## src/rtl/adaptive_walk_filter_if.sv

```systemverilog
// Event/bias bundle between the phase detector side and the random-walk loop filter.
// Events are single-cycle level strobes; there is no back-pressure, so no valid/ready pair.
interface adaptive_walk_filter_if #(
    parameter int BW = 4
);
    logic                 forwarding_i;
    logic                 slowing_i;
    logic                 hold_i;
    logic                 bias_load_i;
    logic signed [BW-1:0] bias_value_i;
    logic                 positiveShift_o;
    logic                 negativeShift_o;
    logic signed [BW-1:0] bias_o;
    logic                 lock_o;

    modport master (
        output forwarding_i, slowing_i, hold_i, bias_load_i, bias_value_i,
        input  positiveShift_o, negativeShift_o, bias_o, lock_o
    );

    modport slave (
        input  forwarding_i, slowing_i, hold_i, bias_load_i, bias_value_i,
        output positiveShift_o, negativeShift_o, bias_o, lock_o
    );
endinterface

```

## src/rtl/adaptive_walk_filter.sv

```systemverilog
// Two-level random-walk loop filter: inner counter emits DCO shift pulses and restarts from
// an adaptive bias that an outer, slower counter nudges toward a persistent frequency offset.
module adaptive_walk_filter #(
    parameter int N_MAX       = 8,
    parameter int M_MAX       = 32,
    parameter int BIAS_MAX    = 4,
    parameter int LOCK_CYCLES = 256,
    parameter int BW          = $clog2(N_MAX) + 1
) (
    input  logic                  clk_i,
    input  logic                  reset_i,
    adaptive_walk_filter_if.slave bus
);
    localparam int MW = $clog2(M_MAX) + 1;
    localparam int TW = $clog2(LOCK_CYCLES + 1);

    localparam logic signed [BW-1:0] N_HI    = BW'(N_MAX - 1);
    localparam logic signed [BW-1:0] N_LO    = -N_HI;
    localparam logic signed [BW-1:0] BIAS_HI = BW'(BIAS_MAX);
    localparam logic signed [BW-1:0] BIAS_LO = -BIAS_HI;
    localparam logic signed [BW-1:0] ONE_N   = BW'(1);
    localparam logic signed [MW-1:0] M_HI    = MW'(M_MAX - 1);
    localparam logic signed [MW-1:0] M_LO    = -M_HI;
    localparam logic signed [MW-1:0] ONE_M   = MW'(1);
    localparam logic [TW-1:0]        LOCK_MAX = TW'(LOCK_CYCLES);

    logic signed [BW-1:0] r_n;
    logic signed [MW-1:0] r_m;
    logic signed [BW-1:0] r_bias;
    logic [TW-1:0]        r_timer;
    logic                 r_pos;
    logic                 r_neg;
    logic                 r_lock;

    logic                 w_up;
    logic                 w_dn;
    logic signed [BW-1:0] w_n_step;
    logic signed [MW-1:0] w_m_step;
    logic signed [BW-1:0] w_n_next;
    logic signed [MW-1:0] w_m_next;
    logic signed [BW-1:0] w_bias_next;
    logic signed [BW-1:0] w_load_val;
    logic [TW-1:0]        w_timer_next;
    logic                 w_pos_next;
    logic                 w_neg_next;

    // Opposing strobes in the same cycle cancel.
    assign w_up = bus.forwarding_i & ~bus.slowing_i;
    assign w_dn = bus.slowing_i & ~bus.forwarding_i;

    always_comb begin
        w_load_val = bus.bias_value_i;
        if (bus.bias_value_i > BIAS_HI) begin
            w_load_val = BIAS_HI;
        end else if (bus.bias_value_i < BIAS_LO) begin
            w_load_val = BIAS_LO;
        end
    end

    // A step that lands on +/-threshold fires and restarts instead of being stored.
    always_comb begin
        w_n_step    = r_n;
        w_m_step    = r_m;
        w_n_next    = r_n;
        w_m_next    = r_m;
        w_bias_next = r_bias;
        w_pos_next  = 1'b0;
        w_neg_next  = 1'b0;
        if (w_up) begin
            w_n_step = r_n + ONE_N;
            w_m_step = r_m + ONE_M;
        end else if (w_dn) begin
            w_n_step = r_n - ONE_N;
            w_m_step = r_m - ONE_M;
        end
        w_n_next = w_n_step;
        w_m_next = w_m_step;
        if (w_up && (w_n_step == N_HI)) begin
            w_pos_next = 1'b1;
            w_n_next   = r_bias;
        end else if (w_dn && (w_n_step == N_LO)) begin
            w_neg_next = 1'b1;
            w_n_next   = r_bias;
        end
        if (w_up && (w_m_step == M_HI)) begin
            w_m_next = '0;
            if (r_bias != BIAS_HI) begin
                w_bias_next = r_bias + ONE_N;
            end
        end else if (w_dn && (w_m_step == M_LO)) begin
            w_m_next = '0;
            if (r_bias != BIAS_LO) begin
                w_bias_next = r_bias - ONE_N;
            end
        end
        if (bus.bias_load_i) begin
            w_bias_next = w_load_val;
        end
    end

    always_comb begin
        w_timer_next = r_timer;
        if (w_pos_next || w_neg_next) begin
            w_timer_next = '0;
        end else if (r_timer != LOCK_MAX) begin
            w_timer_next = r_timer + TW'(1);
        end
    end

    always_ff @(posedge clk_i) begin
        if (reset_i) begin
            r_n     <= '0;
            r_m     <= '0;
            r_bias  <= '0;
            r_timer <= '0;
            r_pos   <= 1'b0;
            r_neg   <= 1'b0;
            r_lock  <= 1'b0;
        end else if (bus.hold_i) begin
            r_pos <= 1'b0;
            r_neg <= 1'b0;
        end else begin
            r_n     <= w_n_next;
            r_m     <= w_m_next;
            r_bias  <= w_bias_next;
            r_timer <= w_timer_next;
            r_pos   <= w_pos_next;
            r_neg   <= w_neg_next;
            r_lock  <= (w_timer_next == LOCK_MAX);
        end
    end

    assign bus.positiveShift_o = r_pos;
    assign bus.negativeShift_o = r_neg;
    assign bus.bias_o          = r_bias;
    assign bus.lock_o          = r_lock;
endmodule

```

## src/flat_wrapper.sv

```systemverilog
// flat-port wrapper written by rule: the top's interface ports become plain ports
module adaptive_walk_filter_flat 
#(
    parameter int N_MAX       = 8,
    parameter int M_MAX       = 32,
    parameter int BIAS_MAX    = 4,
    parameter int LOCK_CYCLES = 256,
    parameter int BW          = $clog2(N_MAX) + 1
)
  (clk_i, reset_i, bus_forwarding_i, bus_slowing_i, bus_hold_i, bus_bias_load_i, bus_bias_value_i, bus_positiveShift_o, bus_negativeShift_o, bus_bias_o, bus_lock_o);
  adaptive_walk_filter_if #(.BW(BW)) bus_i ();
  input  logic clk_i;
  input  logic reset_i;
  input wire logic [$bits(bus_i.forwarding_i)-1:0] bus_forwarding_i;
  input wire logic [$bits(bus_i.slowing_i)-1:0] bus_slowing_i;
  input wire logic [$bits(bus_i.hold_i)-1:0] bus_hold_i;
  input wire logic [$bits(bus_i.bias_load_i)-1:0] bus_bias_load_i;
  input wire logic [$bits(bus_i.bias_value_i)-1:0] bus_bias_value_i;
  output wire logic [$bits(bus_i.positiveShift_o)-1:0] bus_positiveShift_o;
  output wire logic [$bits(bus_i.negativeShift_o)-1:0] bus_negativeShift_o;
  output wire logic [$bits(bus_i.bias_o)-1:0] bus_bias_o;
  output wire logic [$bits(bus_i.lock_o)-1:0] bus_lock_o;
  assign bus_i.forwarding_i = bus_forwarding_i;
  assign bus_i.slowing_i = bus_slowing_i;
  assign bus_i.hold_i = bus_hold_i;
  assign bus_i.bias_load_i = bus_bias_load_i;
  assign bus_i.bias_value_i = bus_bias_value_i;
  assign bus_positiveShift_o = bus_i.positiveShift_o;
  assign bus_negativeShift_o = bus_i.negativeShift_o;
  assign bus_bias_o = bus_i.bias_o;
  assign bus_lock_o = bus_i.lock_o;
  adaptive_walk_filter #(.N_MAX(N_MAX), .M_MAX(M_MAX), .BIAS_MAX(BIAS_MAX), .LOCK_CYCLES(LOCK_CYCLES), .BW(BW)) u_core (.clk_i(clk_i), .reset_i(reset_i), .bus(bus_i));
endmodule
```

## config.mk

```make
export PLATFORM = asap7
export DESIGN_NAME = adaptive_walk_filter_flat
export DESIGN_NICKNAME = d
export VERILOG_FILES = /design/src/rtl/adaptive_walk_filter_if.sv /design/src/rtl/adaptive_walk_filter.sv /design/src/flat_wrapper.sv
export SDC_FILE = /design/constraint.sdc
export NUM_CORES = 1
export LEC_CHECK = 0
export ABC_CLOCK_PERIOD_IN_PS = 370
export BUFFER_PORTS_ARGS = -buffer_cell BUFx4_ASAP7_75t_R
export CAP_MARGIN = 30
export CORE_MARGIN = 3
export CORE_UTILIZATION = 60
export CORNER = BC
export DETAILED_ROUTE_END_ITERATION = 6
export PLACE_DENSITY_LB_ADDON = 0.08
export SLEW_MARGIN = 5
export SYNTH_ARGS = -nofsm -noshare
export SYNTH_HDL_FRONTEND = slang
export SYNTH_SLANG_ARGS = --single-unit
export TNS_END_PERCENT = 100
```

## constraint.sdc

```tcl
# times in ps, capacitances in fF
create_clock -name clk_i -period 370 [get_ports clk_i]
set_clock_uncertainty 5 [all_clocks]
set_input_delay 111 -clock clk_i [delete_from_list [all_inputs] [get_ports clk_i]]
set_output_delay 111 -clock clk_i [all_outputs]
set_load 5 [all_outputs]
```

Word-level counts from Yosys, hierarchy flattened
Index checks and enable logic that the tools add are counted.
{"block": "op_classes", "n_addsub": 7, "multipliers": 0, "div_mod_pow": 0, "order_cmp": 2, "eq_ne": 9, "shift": 0, "n_mux": 20, "n_bitwise": 5, "reduce_logical": 9}
{"cell": "two-way mux 4 bit", "n": 11}
{"cell": "two-way mux 6 bit", "n": 4}
{"cell": "two-way mux 9 bit", "n": 2}
{"cell": "== test 6 bit, second input constant", "n": 2}
{"cell": "adder 9 x 1 -> 9 bit, second input constant", "n": 1}
{"cell": "== test 9 bit, second input constant", "n": 1}
{"cell": "!= test 9 bit, second input constant", "n": 1}
{"cell": "adder 4 x 2 -> 4 bit, second input constant", "n": 2}
{"cell": "== test 4 bit, second input constant", "n": 2}
{"cell": "subtractor 4 x 2 -> 4 bit, second input constant", "n": 2}
{"cell": "adder 6 x 2 -> 6 bit, second input constant", "n": 1}
{"cell": "nonzero test 3 bit", "n": 2}
{"cell": "subtractor 6 x 2 -> 6 bit, second input constant", "n": 1}
{"cell": "> comparator 4 bit, second input constant", "n": 1}
{"cell": "logical AND 1 bit", "n": 4}
{"cell": "< comparator 4 x 3 -> 1 bit, second input constant", "n": 1}
{"cell": "!= test 4 x 3 -> 1 bit, second input constant", "n": 1}
{"cell": "!= test 4 bit, second input constant", "n": 1}
{"cell": "AND reduction 4 bit", "n": 1}
{"cell": "two-way mux 1 bit", "n": 3}
{"cell": "!= test 3 bit, second input constant", "n": 1}
{"cell": "inverter 1 bit", "n": 3}
{"cell": "bitwise AND 1 bit", "n": 2}
{"cell": "OR reduction 2 bit", "n": 1}
{"cell": "logical OR 1 bit", "n": 1}
{"block": "totals", "reg_bits": 26, "latch_bits": 0, "ramBits": 0, "rom_bits": 0, "input_bits": 10, "output_inout_bits": 7, "elab_cells": 59, "mem_count": 0}

Logic depth before layout (Yosys ltp)
Gate-level depths: netlist of run 1.
{"block": "logic_depth", "depth_word": 11, "depth_mapped": 10, "depth_no_buf": 10}

Least setup slack after synthesis of run 1
Ideal clock, no wire load.
{"block": "synth_timing", "path_kind": "input port to flip-flop", "startpoint": "input bus_slowing_i", "endpoint": "register u_core.r_bias[2], in the netlist u_core.bus.bias_o[2]", "setup_ps": 7.2, "t_arrival_ps": 301.3, "required_ps": 357.8, "slack_ps": 56.5, "path_stages": 10, "path_buffers": 0, "cell_sequence": "INVx2 -> AND5x1 -> NAND2x1 -> INVx2 -> FAx1 -> XNOR2x2 -> XNOR2x2 -> OA211x2 -> OR3x1 -> OA21x2"}
{"block": "synth_via", "elab_chain_cells": 7, "word_cells_on_any_way": 15, "classes_between": "eq/ne: 3; mux: 4; bitwise: 3; reduce/logical: 5"}
{"element": "start, declared", "line_no": "flat_wrapper.sv:15", "rtl": "input wire logic [$bits(bus_i.slowing_i)-1:0] bus_slowing_i;"}
{"element": "bitwise AND 1 bit / inverter 1 bit (equally long branches)", "line_no": "adaptive_walk_filter.sv:49, adaptive_walk_filter.sv:48"}
{"element": "two-way mux 6 bit / bitwise AND 1 bit (equally long branches)", "line_no": "adaptive_walk_filter.sv:72, adaptive_walk_filter.sv:48"}
{"element": "two-way mux 6 bit", "line_no": "adaptive_walk_filter.sv:69", "rtl": "if (w_up) begin"}
{"element": "== test 6 bit, on equally long branches", "line_no": "adaptive_walk_filter.sv:85, adaptive_walk_filter.sv:90"}
{"element": "logical AND 1 bit, on equally long branches", "line_no": "adaptive_walk_filter.sv:85, adaptive_walk_filter.sv:90"}
{"element": "!= test 3 bit (no line) (tied with other cells)"}
{"element": "AND reduction 4 bit (no line) / two-way mux 4 bit (equally long branches)"}
{"element": "end signal, assigned", "line_no": "adaptive_walk_filter.sv:125", "rtl": "r_bias <= w_bias_next;"}
{"element": "end, declared", "line_no": "adaptive_walk_filter.sv:29", "rtl": "logic signed [BW-1:0] r_bias;"}
Parallel ways exist; a longest one is shown, timed or not.
A chain may end at the register's enable or synchronous reset.

Worst setup path after layout of run 1
Ends and elaborated chain as after synthesis.

==> flow_metrics.tcl, run 1 <==
set metrics [dict create \
    setup_viol 0 \
    fin_nets 251 \
    detail-route-antenna-nets 0 \
    syn_to_final_growth_pct 8.619 \
    clock.fmax_mhz 3291 \
    rsz0062_at_grt "no" \
    wl_per_cell_um 1.909 \
    tightestPinTransition_ps 72.34 \
    insertion_delay_ps 39 \
    critPathSlowestCell "AND5x1" \
    dr.pass1.iters 3 \
    setup-tns-final_ps 0 \
    cts_max_level 1 \
    vias 2105 \
    initial_core_util_pct 63.03 \
    first_iter_violations 57 \
    worst-path-stages 11 \
    root_buffer "BUFx2" \
    final-max-slew-violation-count 0 \
    slowest_delay_ps 37 \
    vdd_ir_drop_max_v 0.001827 \
    hold_class "reg -> reg" \
    yosysWarnings 1 \
    hold_depth 1 \
    r2r_setup_slack_ps 101 \
    track_usage_pct 4.005 \
    wirelength_um 548 \
    grt_pass1_vias 1991 \
    synth_seq_cells 26 \
    grt_max_degree 25 \
    port-buffer-count 16 \
    cpLargestDelayFamily "simple AND/OR/NAND/NOR gates" \
    vias_per_cell 7.334 \
    cts_resized 0 \
    worstSetupEndpointType "flop" \
    min_to "u_core.r_m[5]" \
    dieArea_um2 163.3 \
    cts_tree "done" \
    crit_type "in -> reg" \
    clkTransAtPathRegs_ps 35 \
    hold_start "u_core.r_m[5]" \
    fin_ws_ps 66.12 \
    power.total_w 0.0002431 \
    power_leakage_nw 18.29 \
    seq_area_frac_synth_pct 27.50 \
    synthCells 230 \
    r2r_end "u_core.bus.bias_o[2]" \
    path_cells "BUFx4 -> INVx2 -> AND5x1 -> NAND2x1 -> INVx2 -> FAx1 -> XNOR2x2 -> XNOR2x2 -> OA211x2 -> OR3x1 -> OA21x2" \
    synth_fp_nets 241 \
    worst_ep_required_time_ps 403 \
    ys.flop_type "DFFHQNx1" \
    gp_congestion 0.5170 \
    gr-total-overflow 0 \
    core-area_um2 43.74 \
    postCtsSetupRepairBufs 0 \
    clk_path_buf_depth 2 \
    avgSynthCellArea_um2 0.1199 \
    synthArstFlopShare_pct 0 \
    holdBufCountCts 0 \
    worst-path-buf-inv 3 \
    syn_area_um2 27.57 \
    dp_hpwl_um 415.6 \
    post-route-min-period_ps 303.9 \
    max_cap_violations 0 \
    final_common_cell "INVx1" \
    final-seq-area_um2 7.582 \
    cp_max_fo 7 \
    grt_first_pass_wirelength_um 897 \
    die_w_um 12.78 \
    n_antenna_cell 0 \
    startpoint_type "input port" \
    finalHoldViolations 0 \
    worst_hold_slack_ps 37.72 \
    cts_made_buffers 3 \
    fp.dieH_um 12.78 \
    num_rows 24 \
    r2r_start "u_core.r_m[2]" \
    fill_cells 233 \
    drc 0 \
    r2r_cells 10 \
    cts.sinks 26 \
    period_share_pct 82.13 \
    dp_slack_ps 22.78 \
    slew_headroom_pct 77.39 \
    multi_input_area_um2 17.61 \
    status "finished clean" \
    yosysUniqueCellTypes 36 \
    worst_ep_arrival_time_ps 337 \
    io_pins 17 \
    powerDensity_nw_per_um2 8118 \
    final_cell_mix "INVx1, DFFHQNx1, BUFx4" \
    drive_above_1_share_pct 28.87 \
]
==> sequential cells by signal, indices dropped and copies added (netlist names) <==
| register | flops |
|---|---|
| u_core.bus.positiveShift_o | 1 |
| u_core.bus.negativeShift_o | 1 |
| u_core.r_m | 6 |
| u_core.r_timer | 9 |
| u_core.bus.bias_o | 4 |
| u_core.bus.lock_o | 1 |
| u_core.r_n | 4 |
==> worst register-to-register path, stage delays in order, from the launching register on <==
cell	delay [ps]
DFFHQNx1	55
NOR2x1	14
AND5x1	38
NAND2x1	17
INVx2	17
FAx1	18
XNOR2x2	25
XNOR2x2	24
OA211x2	22
OR3x1	21
OA21x2	13
==> cell type report <==
class,instances,area share [%]
well taps,48,4.674
flip-flops and latches,26,25.32
inverters,31,4.625
repair buffers,16,5.453
multi-input cells,162,58.81
clock buffers,4,1.120
==> power by group <==
group	total [W]	switching [W]	internal (W)
clock network	0.0000517	0.0000341	0.0000176
registers	0.000122	0.00000982	0.000112
logic	0.0000691	0.0000342	0.0000348
==> cell usage after synthesis (all sizes together), types with 2 or more instances <==
cell type	count	share of area, %
AND2	11	3.5
AND3	15	4.8
AND4	5	1.9
AND5	3	1.3
AO21	9	2.9
AO221	4	2.1
AO32	5	2.2
AOI21	13	5.5
AOI211	2	1.3
AOI22	4	2.1
BUF	11	3.6
DFFHQN	26	27
INV	31	5.0
NAND2	9	3.1
NOR2	15	4.8
OA21	14	5.2
OA211	6	2.5
OA22	2	1.1
OAI21	6	2.5
OAI22	4	2.1
OR3	16	5.1
OR4	2	0.74
OR5	3	1.3
XNOR2	9	5.3
==> through the flow <==
step	cells	cell area, um2	utilization, %
after global placement	283	29.61	67.70
after global routing	287	29.95	68.47
final	287	29.95	68.47
after detailed placement	283	29.61	67.70
after floorplan	230	27.57	-
after CTS	287	29.95	68.47
==> cells by family after synthesis <==
group | share of synthesized area [%]
fa+ha+maj | 0.7403
simple gates | 27.23
compound gates | 30.62
xor+xnor | 5.288
buf+inv | 8.620
flops | 27.50
==> worst max path at each step <==
stage / from / end
finish: bus_slowing_i / u_core.bus.bias_o[2]
global route: bus_slowing_i / u_core.bus.bias_o[2]
CTS: bus_slowing_i / u_core.bus.bias_o[2]
detailed placement: bus_slowing_i / u_core.bus.bias_o[2]
global placement: bus_slowing_i / u_core.bus.bias_o[2]
floorplan: bus_slowing_i / u_core.bus.bias_o[2]
==> metal layers <==
| layer | vias up | global-route usage [%] | part of all wire (%) | wire length, um |
|---|---|---|---|---|
| M7 | - | 0 | 0 | 0 |
| M6 | 0 | 0 | 0 | 0 |
| M5 | 0 | 0.7862 | 1.5 | 8 |
| M4 | 7 | 2.222 | 13 | 71 |
| M3 | 118 | 7.900 | 48 | 263 |
| M2 | 1141 | 8.478 | 37 | 205 |
| M1 | 839 | - | - | - |
No activity file was read; power rests on OpenSTA's default activity.
==> inputs of run 2 (changes only) <==
--- a/config.mk
+++ b/config.mk
@@ -5,11 +5,11 @@
 export SDC_FILE = /design/constraint.sdc
 export NUM_CORES = 1
 export LEC_CHECK = 0
-export ABC_CLOCK_PERIOD_IN_PS = 370
+export ABC_CLOCK_PERIOD_IN_PS = 253
 export BUFFER_PORTS_ARGS = -buffer_cell BUFx4_ASAP7_75t_R
 export CAP_MARGIN = 30
 export CORE_MARGIN = 3
-export CORE_UTILIZATION = 60
+export CORE_UTILIZATION = 54
 export CORNER = BC
 export DETAILED_ROUTE_END_ITERATION = 6
 export PLACE_DENSITY_LB_ADDON = 0.08
==> constraint.sdc (replaced) <==
# times in ps, capacitances in fF
create_clock -name clk_i -period 253 [get_ports clk_i]
set_clock_uncertainty 5 [all_clocks]
set_input_delay 75.9 -clock clk_i [delete_from_list [all_inputs] [get_ports clk_i]]
set_output_delay 75.9 -clock clk_i [all_outputs]
set_load 5 [all_outputs]
==> flow_metrics.tcl, run 2 (synthesis gave the netlist of run 1 again) <==
set metrics [dict create \
    first_iter_violations 69 \
    final_common_cell "INVx1" \
    fin_nets 272 \
    regMostFlops "u_core.r_timer" \
    vias 2261 \
    grt_pass1_vias 2091 \
    cts_resized 0 \
    powerDensity_nw_per_um2 10990 \
    final-max-slew-violation-count 0 \
    clock.fmax_mhz 4123 \
    cts_tree "done" \
    fp.dieH_um 13.15 \
    period_share_pct 95.87 \
    clkTransAtPathRegs_ps 31 \
    fill_cells 261 \
    die_w_um 13.15 \
    rsz0062_at_grt "no" \
    worst_ep_arrival_time_ps 275 \
    detail-route-antenna-nets 0 \
    cts_made_buffers 3 \
    dp_hpwl_um 474.6 \
    root_buffer "BUFx2" \
    finalHoldViolations 0 \
    path_cells "BUFx4 -> INVx11 -> AND5x2 -> NAND2x2 -> INVx3 -> FAx1 -> XNOR2x2 -> XNOR2x2 -> OA211x2 -> OR3x1 -> OA21x2" \
    slowest_delay_ps 32 \
    cts.sinks 26 \
    gr-total-overflow 0 \
    grt_max_degree 18 \
    power.total_w 0.0003528 \
    vdd_ir_drop_max_v 0.002692 \
    clk_path_buf_depth 2 \
    post-route-min-period_ps 242.6 \
    dieArea_um2 172.8 \
    num_rows 25 \
    drc 0 \
    n_antenna_cell 0 \
    slew_headroom_pct 81.58 \
    crit_type "in -> reg" \
    holdBufCountCts 0 \
    core-area_um2 47.75 \
    io_pins 17 \
    largest_reg_flops 9 \
    worst-path-buf-inv 3 \
    power_leakage_nw 20.57 \
    gp_congestion 0.5335 \
    worst_ep_required_time_ps 285 \
    dp_slack_ps -31.84 \
    vias_per_cell 7.317 \
    cts_max_level 1 \
    port-buffer-count 16 \
    cpMostUsedCell "XNOR2x2" \
    critPathSlowestCell "AND5x2" \
    track_usage_pct 4.065 \
    initial_core_util_pct 57.74 \
    setup_viol 0 \
    wl_per_cell_um 1.903 \
    cpLargestDelayFamily "simple AND/OR/NAND/NOR gates" \
    wirelength_um 588 \
    insertion_delay_ps 37 \
    grt_first_pass_wirelength_um 968 \
    biggestRegsByFlops "u_core.r_timer: 9 flops, u_core.r_m: 6 flops" \
    max_cap_violations 0 \
    final_cell_mix "INVx1, DFFHQNx1, BUFx3" \
    drive_above_1_share_pct 35.14 \
    startpoint_type "input port" \
    syn_to_final_growth_pct 16.45 \
    postCtsSetupRepairBufs 0 \
    fin_ws_ps 10.44 \
    dr.pass1.iters 4 \
    hold_class "reg -> reg" \
    status "finished clean" \
    tightestPinTransition_ps 58.95 \
    cp_max_fo 7 \
    worstSetupEndpointType "flop" \
]
-- run 2: cell types whose count changed in the layout (fill, tap and decap cells not counted) --
cell | previous run | this run
BUFx3 | 0 | 21
INVx2 | 2 | 0
AND5x1 | 3 | 2
AND5x2 | 0 | 1
BUFx4f | 1 | 0
INVx11 | 0 | 1
INVx3 | 0 | 1
NAND2x1 | 8 | 7
NAND2x2 | 1 | 2
-- run 2: final cells by class --
type / instances / area (um2) / share of cell area [%]
Clock buffer: 3 / 0.2187 / 0.6812
Multi-Input combinational cell: 162 / 17.85 / 55.59
Sequential cell: 26 / 7.582 / 23.61
Timing Repair Buffer: 37 / 3.470 / 10.81
Tap cell: 50 / 1.458 / 4.541
Inverter: 31 / 1.531 / 4.768
-- run 2: where the power goes --
| part | total [W] | switching, W | internal [W] | leakage [nW] |
|---|---|---|---|---|
| Combinational | 0.000115 | 0.0000570 | 0.0000583 | 16.2 |
| Clock | 0.0000624 | 0.0000460 | 0.0000164 | 0.130 |
| Sequential | 0.000175 | 0.0000107 | 0.000164 | 4.24 |
| Total | 0.000353 | 0.000114 | 0.000239 | 20.6 |
-- run 2: worst reg2reg max path, stage delays in order, from the launching register on --
cell and delay, ps:
DFFHQNx1 51, INVx1 15, AND2x2 25, NAND2x2 14, INVx3 8, FAx1 17
XNOR2x2 30, XNOR2x2 20, OA211x2 18, OR3x1 11, OA21x2 15
-- run 2: layer usage --
metal  part of all wire, %  routed length, um  global-route usage, %  up-vias
M1                       -                  -                      -      880
M2                      35                204                  8.228     1217
M3                      49                290                  8.452      151
M4                      14                 84                  2.091       13
M5                     1.5                  9                 0.7543        0
M6                       0                  0                      0        0
M7                       0                  0                      0        -
-- run 2: per-stage QoR --
| stage | instances | setup TNS (ps) | hold slack, ps | util (%) | instance area (um2) |
|---|---|---|---|---|---|
| CTS | 309 | 0 | 37.05 | 67.24 | 32.11 |
| floorplan | 230 | -10.02 | 32.98 | - | 27.95 |
| detailed placement | 306 | -113.9 | 35.25 | 66.78 | 31.89 |
| global route | 309 | 0 | 39.03 | 67.24 | 32.11 |
| finish | 309 | 0 | 37.00 | 67.24 | 32.11 |
| global placement | 306 | -93.58 | 35.55 | 66.78 | 31.89 |
-- run 2: final timing paths --
| check | endpoint | start | cells past startpoint | slack [ps] |
|---|---|---|---|---|
| max | u_core.bus.bias_o[2] | bus_slowing_i | 11 | 10 |
| max reg2reg | u_core.bus.bias_o[2] | u_core.r_m[4] | 10 | 15 |
| min reg2reg | u_core.r_m[5] | u_core.r_m[5] | 1 | 37 |
| min | u_core.r_m[5] | u_core.r_m[5] | 1 | 37 |
==> inputs of run 3 (changes only) <==
--- a/config.mk
+++ b/config.mk
@@ -5,11 +5,11 @@
 export SDC_FILE = /design/constraint.sdc
 export NUM_CORES = 1
 export LEC_CHECK = 0
-export ABC_CLOCK_PERIOD_IN_PS = 253
+export ABC_CLOCK_PERIOD_IN_PS = 255
 export BUFFER_PORTS_ARGS = -buffer_cell BUFx4_ASAP7_75t_R
 export CAP_MARGIN = 30
 export CORE_MARGIN = 3
-export CORE_UTILIZATION = 54
+export CORE_UTILIZATION = 60
 export CORNER = BC
 export DETAILED_ROUTE_END_ITERATION = 6
 export PLACE_DENSITY_LB_ADDON = 0.08
==> constraint.sdc (replaced) <==
# times in ps, capacitances in fF
create_clock -name clk_i -period 255 [get_ports clk_i]
set_clock_uncertainty 5 [all_clocks]
set_input_delay 76.5 -clock clk_i [delete_from_list [all_inputs] [get_ports clk_i]]
set_output_delay 76.5 -clock clk_i [all_outputs]
set_load 5 [all_outputs]
==> flow_metrics.tcl, run 3 (synthesis gave the netlist of run 1 again) <==
set metrics [dict create \
    dp_hpwl_um 480.2 \
    power_frac_comb_pct 31.3 \
    startpoint_type "input port" \
    fp.dieH_um 12.78 \
    worst_ep_required_time_ps 288 \
    p_sw_w 0.0001153 \
    initial_core_util_pct 63.03 \
    drc 0 \
    m2_length_um 204 \
    postCtsSetupRepairBufs 0 \
    worstSetupEndpointType "flop" \
    hold_start "u_core.r_m[5]" \
    r2r_end "u_core.bus.bias_o[2]" \
    gp_congestion 0.5306 \
    port-buffer-count 16 \
    detail-route-antenna-nets 0 \
    status "finished clean" \
    fin_nets 273 \
    track_usage_pct 4.470 \
    vdd_ir_drop_max_v 0.003075 \
    powerDensity_nw_per_um2 11190 \
    holdBufCountCts 0 \
    min_to "u_core.r_m[5]" \
    cp_max_fo 7 \
    p_clk_share_pct 20.3 \
    max_cap_violations 0 \
    period_share_pct 95.64 \
    post-route-min-period_ps 243.9 \
    clk_path_buf_depth 2 \
    core-area_um2 43.74 \
    gr-total-overflow 0 \
    r2r_cells 10 \
    syn_to_final_growth_pct 17.19 \
    root_buffer "BUFx2" \
    grt_max_degree 18 \
    cts_tree "done" \
    cts_max_level 1 \
    vias_per_cell 7.379 \
    wirelength_um 599 \
    final_cell_mix "INVx1, DFFHQNx1, BUFx3" \
    vias 2280 \
    wl_m3_um 299 \
    clkTransAtPathRegs_ps 34 \
    tightestPinTransition_ps 58.35 \
    grt_first_pass_wirelength_um 1003 \
    final-max-slew-violation-count 0 \
    route.m4.wl_um 84 \
    io_pins 17 \
    die_w_um 12.78 \
    r2r_start "u_core.r_m[4]" \
    dieArea_um2 163.3 \
    cts.sinks 26 \
    clock.fmax_mhz 4101 \
    hold_class "reg -> reg" \
    n_antenna_cell 0 \
    crit_type "in -> reg" \
    slew_headroom_pct 81.77 \
    insertion_delay_ps 38 \
    r2r_setup_slack_ps 16 \
    p_int_w 0.0002462 \
    cts_resized 0 \
    cts_made_buffers 3 \
    dr.pass1.iters 3 \
    setup_viol 0 \
    largest_reg_flops 9 \
    switching_share_pct 31.89 \
    seq_power_share_pct 48.5 \
    rsz0062_at_grt "no" \
    first_iter_violations 63 \
    post-route-cell-area_um2 32.31 \
    regMostFlops "u_core.r_timer" \
    postPlaceCellArea_um2 31.97 \
    power_leakage_nw 20.82 \
    hold_depth 1 \
    fin_util_pct 73.87 \
    final_common_cell "INVx1" \
    drive_above_1_share_pct 35.63 \
    grt_pass1_vias 2241 \
    num_rows 24 \
    finalHoldViolations 0 \
    wl_per_cell_um 1.939 \
    worst_ep_arrival_time_ps 276 \
    biggestRegsByFlops "u_core.r_timer: 9 flops, u_core.r_m: 6 flops" \
]
==> run 3: changes by cell type in the layout (fill, tap and decap cells not counted) <==
| cell | delta |
|---|---|
| BUFx4f | +1 |
| BUFx6f | +1 |
==> run 3: per-stage QoR <==
stage / setup slack, ps / hold slack, ps / cells / total power (W) / setup TNS (ps)
2_1_floorplan: -8.623 / 32.98 / 230 / 0.0002704 / -8.623
3_3_place_gp: -29.41 / 35.29 / 305 / 0.0002909 / -101.8
3_5_place_dp: -31.29 / 35.62 / 305 / 0.0002933 / -129.7
4_1_cts: 13.64 / 37.56 / 309 / 0.0003613 / 0
5_1_grt: 9.611 / 39.89 / 309 / 0.0003699 / 0
6_report: 11.13 / 37.18 / 309 / 0.0003616 / 0
==> run 3: worst max path at each step <==
stage,start,end,slack [ps],depth (start not counted)
finish,bus_slowing_i,u_core.bus.bias_o[2],11,11
global route,bus_slowing_i,u_core.bus.bias_o[2],10,11
CTS,bus_slowing_i,u_core.bus.bias_o[2],14,11
detailed placement,bus_slowing_i,u_core.bus.bias_o[2],-31,11
global placement,bus_slowing_i,u_core.bus.bias_o[2],-29,11
floorplan,bus_slowing_i,u_core.bus.bias_o[2],-9,10
==> run 3: cell type report <==
cell class	count	area, um2
clock buffers	4	0.3353
fillers	232	11.43
inverters	31	1.531
multi-input cells	162	17.85
flip-flops and latches	26	7.582
well taps	48	1.400
repair buffers	38	3.616
==> run 3: power by group through the flow <==
stage / registers [W] / clock network, W / logic, W
finish: 0.000175 / 0.0000733 / 0.000113
global route: 0.000176 / 0.0000764 / 0.000117
CTS: 0.000175 / 0.0000735 / 0.000113
detailed placement: 0.000181 / 0 / 0.000112
global placement: 0.000181 / 0 / 0.000110
floorplan: 0.000178 / 0 / 0.0000927
==> run 3: per-layer routing <==
layer  GRT usage [%]  vias to the layer above  part of all wire [%]
M4             2.246                       10                    14
M3             9.278                      145                    50
M2             9.199                     1243                    34
M1                 -                      882                     -
M7                 0                        -                     0
M6                 0                        0                     0
M5            0.8108                        0                   1.7
==> run 3: worst max-delay path, stage by stage <==
cell     delay (ps)
BUFx4            23
INVx11            7
AND5x2           32
NAND2x2          10
INVx3             7
FAx1             14
XNOR2x2          24
XNOR2x2          24
OA211x2          21
OR3x1            19
OA21x2           13
